## config.mk

```make
export PLATFORM = asap7
export DESIGN_NAME = mem_access_unit_flat
export DESIGN_NICKNAME = d
export VERILOG_FILES = /design/src/rtl/mem_access_unit_if.sv /design/src/rtl/mem_access_unit.sv /design/src/flat_wrapper.sv
export SDC_FILE = /design/constraint.sdc
export NUM_CORES = 1
export LEC_CHECK = 0
export BUFFER_PORTS_ARGS = -buffer_cell BUFx2_ASAP7_75t_R
export CAP_MARGIN = 20
export CORE_ASPECT_RATIO = 0.75
export CORE_MARGIN = 2.5
export CORE_UTILIZATION = 30
export CORNER = BC
export CTS_CLUSTER_SIZE = 40
export DETAILED_ROUTE_END_ITERATION = 7
export HOLD_SLACK_MARGIN = 10.0
export PLACE_DENSITY_LB_ADDON = 0.08
export SLEW_MARGIN = 15
export SYNTH_ARGS = -nofsm -noshare
export SYNTH_HDL_FRONTEND = slang
export SYNTH_SLANG_ARGS = --single-unit
```

## constraint.sdc

```tcl
# times in ps, capacitances in fF
create_clock -name Clock -period 160 [get_ports Clock]
set_input_delay 24 -clock Clock [delete_from_list [all_inputs] [get_ports Clock]]
set_output_delay 24 -clock Clock [all_outputs]
set_load 2 [all_outputs]
```

## src/rtl/mem_access_unit_if.sv

```systemverilog
// Bus bundle between the control unit / RAM side and the memory access unit.
// The slave modport is the unit itself; the master modport is whatever drives it.
interface mem_access_unit_if #(
  parameter int ADDR_W = 9
);
  logic [31:0]       BusMuxOut;
  logic              MARin;
  logic              MDRin;
  logic              MD_Read;
  logic              ReadRAM;
  logic              WriteRAM;
  logic              ErrClr;
  logic [31:0]       MemDataIn;
  logic              MemReady;
  logic [ADDR_W-1:0] MemAddr;
  logic [31:0]       MemDataOut;
  logic              MemRd;
  logic              MemWr;
  logic [31:0]       MDRdata;
  logic              MemBusy;
  logic              MemDone;
  logic              MemErr;

  modport master (
    output BusMuxOut, MARin, MDRin, MD_Read, ReadRAM, WriteRAM, ErrClr,
           MemDataIn, MemReady,
    input  MemAddr, MemDataOut, MemRd, MemWr, MDRdata, MemBusy, MemDone, MemErr
  );

  modport slave (
    input  BusMuxOut, MARin, MDRin, MD_Read, ReadRAM, WriteRAM, ErrClr,
           MemDataIn, MemReady,
    output MemAddr, MemDataOut, MemRd, MemWr, MDRdata, MemBusy, MemDone, MemErr
  );
endinterface

```

## src/rtl/mem_access_unit.sv

```systemverilog
// MAR/MDR pair plus a small handshake FSM that runs one RAM read or write at a
// time, with a bounded wait for MemReady and a sticky error flag.
module mem_access_unit #(
  parameter int ADDR_W  = 9,
  parameter int TIMEOUT = 15
) (
  input logic              Clock,
  input logic              Reset,
  mem_access_unit_if.slave bus
);

  localparam int               CNT_W    = $clog2(TIMEOUT + 1);
  localparam logic [CNT_W-1:0] CNT_LAST = CNT_W'(TIMEOUT - 1);

  typedef enum logic [1:0] {IDLE, RD_WAIT, WR_WAIT, DONE} state_e;

  state_e            state_q;
  logic [ADDR_W-1:0] mar_q;
  logic [31:0]       mdr_q;
  logic [CNT_W-1:0]  cnt_q;
  logic              rd_q;
  logic              wr_q;
  logic              busy_q;
  logic              done_q;
  logic              err_q;

  logic              waiting;
  logic              timeout;
  logic              req_any;
  logic              req_clash;
  logic              err_d;
  logic [31:0]       mdr_load_d;

  always_comb begin
    waiting    = (state_q == RD_WAIT) || (state_q == WR_WAIT);
    timeout    = waiting && !bus.MemReady && (cnt_q == CNT_LAST);
    req_any    = bus.ReadRAM || bus.WriteRAM;
    req_clash  = bus.ReadRAM && bus.WriteRAM;
    mdr_load_d = bus.MD_Read ? bus.MemDataIn : bus.BusMuxOut;
    // Any new error outranks a clear arriving in the same cycle.
    err_d = err_q;
    if (bus.ErrClr)
      err_d = 1'b0;
    if (timeout || ((state_q == IDLE) ? req_clash : req_any))
      err_d = 1'b1;
  end

  always_ff @(posedge Clock or posedge Reset) begin
    if (Reset) begin
      state_q <= IDLE;
      mar_q   <= '0;
      mdr_q   <= '0;
      cnt_q   <= '0;
      rd_q    <= 1'b0;
      wr_q    <= 1'b0;
      busy_q  <= 1'b0;
      done_q  <= 1'b0;
      err_q   <= 1'b0;
    end else begin
      done_q <= 1'b0;
      err_q  <= err_d;

      // Address and data registers are frozen while an access is in flight.
      if (!waiting) begin
        if (bus.MARin)
          mar_q <= bus.BusMuxOut[ADDR_W-1:0];
        if (bus.MDRin)
          mdr_q <= mdr_load_d;
      end

      case (state_q)
        IDLE: begin
          if (bus.ReadRAM && !bus.WriteRAM) begin
            state_q <= RD_WAIT;
            rd_q    <= 1'b1;
            busy_q  <= 1'b1;
            cnt_q   <= '0;
          end else if (bus.WriteRAM && !bus.ReadRAM) begin
            state_q <= WR_WAIT;
            wr_q    <= 1'b1;
            busy_q  <= 1'b1;
            cnt_q   <= '0;
          end
        end

        RD_WAIT, WR_WAIT: begin
          if (bus.MemReady || timeout) begin
            if (bus.MemReady && (state_q == RD_WAIT))
              mdr_q <= bus.MemDataIn;
            state_q <= DONE;
            rd_q    <= 1'b0;
            wr_q    <= 1'b0;
            done_q  <= 1'b1;
          end else begin
            cnt_q <= cnt_q + CNT_W'(1);
          end
        end

        default: begin
          state_q <= IDLE;
          busy_q  <= 1'b0;
        end
      endcase
    end
  end

  assign bus.MemAddr    = mar_q;
  assign bus.MemDataOut = mdr_q;
  assign bus.MDRdata    = mdr_q;
  assign bus.MemRd      = rd_q;
  assign bus.MemWr      = wr_q;
  assign bus.MemBusy    = busy_q;
  assign bus.MemDone    = done_q;
  assign bus.MemErr     = err_q;

endmodule

```

## src/flat_wrapper.sv

```systemverilog
// flat-port wrapper written by rule: the top's interface ports become plain ports
module mem_access_unit_flat 
#(
  parameter int ADDR_W  = 9,
  parameter int TIMEOUT = 15
)
  (Clock, Reset, bus_BusMuxOut, bus_MARin, bus_MDRin, bus_MD_Read, bus_ReadRAM, bus_WriteRAM, bus_ErrClr, bus_MemDataIn, bus_MemReady, bus_MemAddr, bus_MemDataOut, bus_MemRd, bus_MemWr, bus_MDRdata, bus_MemBusy, bus_MemDone, bus_MemErr);
  mem_access_unit_if #(.ADDR_W(ADDR_W)) bus_i ();
  input logic Clock;
  input logic Reset;
  input wire logic [$bits(bus_i.BusMuxOut)-1:0] bus_BusMuxOut;
  input wire logic [$bits(bus_i.MARin)-1:0] bus_MARin;
  input wire logic [$bits(bus_i.MDRin)-1:0] bus_MDRin;
  input wire logic [$bits(bus_i.MD_Read)-1:0] bus_MD_Read;
  input wire logic [$bits(bus_i.ReadRAM)-1:0] bus_ReadRAM;
  input wire logic [$bits(bus_i.WriteRAM)-1:0] bus_WriteRAM;
  input wire logic [$bits(bus_i.ErrClr)-1:0] bus_ErrClr;
  input wire logic [$bits(bus_i.MemDataIn)-1:0] bus_MemDataIn;
  input wire logic [$bits(bus_i.MemReady)-1:0] bus_MemReady;
  output wire logic [$bits(bus_i.MemAddr)-1:0] bus_MemAddr;
  output wire logic [$bits(bus_i.MemDataOut)-1:0] bus_MemDataOut;
  output wire logic [$bits(bus_i.MemRd)-1:0] bus_MemRd;
  output wire logic [$bits(bus_i.MemWr)-1:0] bus_MemWr;
  output wire logic [$bits(bus_i.MDRdata)-1:0] bus_MDRdata;
  output wire logic [$bits(bus_i.MemBusy)-1:0] bus_MemBusy;
  output wire logic [$bits(bus_i.MemDone)-1:0] bus_MemDone;
  output wire logic [$bits(bus_i.MemErr)-1:0] bus_MemErr;
  assign bus_i.BusMuxOut = bus_BusMuxOut;
  assign bus_i.MARin = bus_MARin;
  assign bus_i.MDRin = bus_MDRin;
  assign bus_i.MD_Read = bus_MD_Read;
  assign bus_i.ReadRAM = bus_ReadRAM;
  assign bus_i.WriteRAM = bus_WriteRAM;
  assign bus_i.ErrClr = bus_ErrClr;
  assign bus_i.MemDataIn = bus_MemDataIn;
  assign bus_i.MemReady = bus_MemReady;
  assign bus_MemAddr = bus_i.MemAddr;
  assign bus_MemDataOut = bus_i.MemDataOut;
  assign bus_MemRd = bus_i.MemRd;
  assign bus_MemWr = bus_i.MemWr;
  assign bus_MDRdata = bus_i.MDRdata;
  assign bus_MemBusy = bus_i.MemBusy;
  assign bus_MemDone = bus_i.MemDone;
  assign bus_MemErr = bus_i.MemErr;
  mem_access_unit #(.ADDR_W(ADDR_W), .TIMEOUT(TIMEOUT)) u_core (.Clock(Clock), .Reset(Reset), .bus(bus_i));
endmodule
```

==> metrics.txt <==
die height=15.05 um; largest net degree at the start of global routing=53; cells after synthesis=roughly 280; worst min path class=in2reg; DR DRC count=0; worst-path cell chain=AND2x2, AO22x2, AO21x2, BUFx6f, AO222x2; most frequent cells in the layout=BUFx2 (247), INVx1 (55), DFFASRHQNx1 (52), TIEHIx1 (52), OA211x2 (22); crit path kind=reg2reg; CP Max Fanout=5; clock insertion delay at the later pin of the skew report=43 ps; Netlist cell types=31; Hold Fails Final Rpt=0; clk root buf=BUFx4; routability cong.=between 0.5 and 0.6; Layout Skew=~2.2 ps; final slew viol count=0; commonest non-fill, non-tap cell in the layout=BUFx2; Rows=36; First-pass DRT Iterations=4; minimum clock period=approximately 180 ps; critical path's largest stage delay=58 ps; Final Cycle Share=110.6%; hpwl dp=about 1.1 mm; FF-to-FF setup slack=-17 ps; Critical Path Start=u_core.state_q[0]$_DFFE_PP0P_; vias=between 3000 and 4000; CTS sink count=52; clock tree from TritonCTS=built; DIE WIDTH=around 18 um; WP data arrival=between 200 and 250 ps; failing checks=negative setup slack; GRT Residual Overflow=0; first-pass GRT wire length=approximately 2.1 mm; Setup violations, final=45; wire per inst=2.225 um; CP Buf/Inv Count=1; synthesized cell area=about 40 sq um; CP required=roughly 200 ps; Avg Cell Area, Syn=around 0.15 sq um; Seq cells post-synth=52; Leak=a little over 30 nW; fraction of layout instances using a drive strength above 1=61.16%; vias in the first global route=about 3700; CORE AREA=between 100 and 150 sq um; Initial Util=31.16%; sequential area share after synthesis=between 40% and 50%; Max rail drop VDD=~11 mV; Num CTS Buffers=5; RSZ-0062 raised after global routing=true; worst slew pin tran=102.7 ps; setup ws final=-17.00 ps; overall power=roughly 3.4 mW; number of routed nets with antenna violations=0; io pins=~150; routed wire length=1.426 mm; die area=276.9 sq um; Setup crit end kind=register; Hold Path Origin=bus_ReadRAM; Worst R2R Start=u_core.state_q[0]$_DFFE_PP0P_; Synthesis Warnings=1; total negative slack=-536.4 ps; gr usage total=under 10%; Ant. Diodes=0; max-cap viol count=0; IO buf count=150; status=finished with violations; DR iter-0 viols=104; f_max=5.650 GHz; pwr/cell area=between 50000 and 60000 mW/mm^2; Slowest cell on crit path=DFFASRHQNx1; Vias/cell=between 6 and 7; Max Root-Sink Buffers=2; Clock H-tree levels=2; startpoint types=register; Worst path top cell family by delay=compound AO/OA/AOI/OAI gates; clock-pin slew on the worst setup and hold paths=around 21 ps; layout net count=approximately 640; area growth from synthesis to layout=58.10%; Slew headroom=67.92%
worst paths after layout:
path / end / cells after the start
min reg2reg: u_core.bus.MemWr$_DFFE_PP0P_ / 1
max: u_core.bus.MDRdata[1]$_DFF_PP0_ / 5
min: u_core.bus.MemRd$_DFFE_PP0P_ / 4
max in group asynchronous: u_core.bus.MemAddr[7]$_DFFE_PP0P_ / 5
max reg2reg: u_core.bus.MDRdata[1]$_DFF_PP0_ / 5
min in group asynchronous: u_core.bus.MDRdata[19]$_DFF_PP0_ / 5
timing repair:
action / 4_1_cts / 5_1_grt
endpoints found under the setup margin: 46 / 48
pin swaps: 9 / 9
setup buffers: 5 / 4
cloned: 2 / 2
gates resized for setup: 12 / 11
hold buffers: 94 / 1
hold endpoints to repair: 97 / 6
worst register-to-register path, delay by kind of cell, from the launching register on:
kind                   cells  stage delay [ps]
AO/OA/AOI/OAI              3               75
flip-flops                 1               58
buffers and inverters      1               17
AND/OR/NAND/NOR            1               25
sequential cells by signal (all words and copies together), names as in the netlist:
signal	count
u_core.bus.MemBusy	1
u_core.cnt_q	4
u_core.bus.MemWr	1
u_core.state_q	2
u_core.bus.MDRdata	32
u_core.bus.MemDone	1
u_core.bus.MemErr	1
u_core.bus.MemAddr	9
u_core.bus.MemRd	1
routing by layer:
layer | part of all wire, % | routed length, um | up-vias | track usage, %
M7 | 0 | 0 | - | 0
M6 | 0 | 0 | 0 | 0
M5 | 4.8 | 68 | 0 | 1.961
M4 | 14 | 206 | 69 | 4.538
M3 | 41 | 582 | 298 | 10.06
M2 | 40 | 569 | 2101 | 12.91
M1 | - | - | 1470 | -
report_power, final:
group | switching [mW] | total (mW) | internal [mW]
Sequential | 0.0842 | 0.915 | 0.831
Combinational | 1.07 | 2.23 | 1.16
Clock | 0.153 | 0.273 | 0.120
Total | 1.31 | 3.42 | 2.11
cells in the mapped netlist:
master | number | area (sq um)
AND2x2 | 1 | 0.08748
AND2x4 | 1 | 0.1458
AND3x1 | 4 | 0.3499
AND4x1 | 2 | 0.2041
AO21x1 | 16 | 1.400
AO21x2 | 1 | 0.1021
AO221x1 | 20 | 2.916
AO222x2 | 4 | 0.6998
AO22x1 | 2 | 0.2624
AOI21x1 | 2 | 0.2333
BUFx2 | 41 | 2.989
BUFx3 | 1 | 0.08748
BUFx6f | 3 | 0.4374
DFFASRHQNx1 | 52 | 19.71
INVx1 | 56 | 2.449
INVx2 | 1 | 0.05832
MAJx2 | 1 | 0.1312
NAND2x1 | 4 | 0.3499
NAND2x2 | 1 | 0.1458
NOR2x1 | 5 | 0.4374
OA211x2 | 22 | 2.566
OA21x2 | 13 | 1.327
OA222x2 | 8 | 1.400
OAI21x1 | 2 | 0.2333
OAI22x1 | 4 | 0.5832
OR2x2 | 1 | 0.08748
OR3x1 | 3 | 0.2624
OR4x1 | 2 | 0.2041
TIEHIx1 | 1 | 0.04374
XNOR2x1 | 1 | 0.1750
XOR2x2 | 2 | 0.3208
through the flow:
stage / cell area [sq um] / instances / util (%) / hold WS, ps / setup slack, ps
after CTS: 63.06 / 635 / 48.64 / 11.72 / -16.50
final: 63.88 / 641 / 49.27 / 13.20 / -17.00
after floorplan: 42.92 / 328 / - / 28.51 / -13.27
after global routing: 63.88 / 641 / 49.27 / 12.03 / -22.31
after global placement: 54.24 / 526 / 41.84 / 38.17 / -13.07
after detailed placement: 54.24 / 526 / 41.84 / 38.76 / -15.80
kinds of logic after synthesis:
logic type	share of synthesized area, %
xor+xnor	1.227
buf+inv	14.90
other cells	0.1083
flops	48.79
simple gates	5.630
compound gates	29.01
fa+ha+maj	0.3248
layout make-up:
type	instances	area [sq um]
clock buffers	8	0.8311
fillers	724	65.77
inverters	57	2.537
repair buffers	277	21.42
well taps	72	2.100
multi-input cells	123	15.00
tie cells	52	2.274
flip-flops and latches	52	19.71
Note: power is estimated with default switching activity, not from simulation.
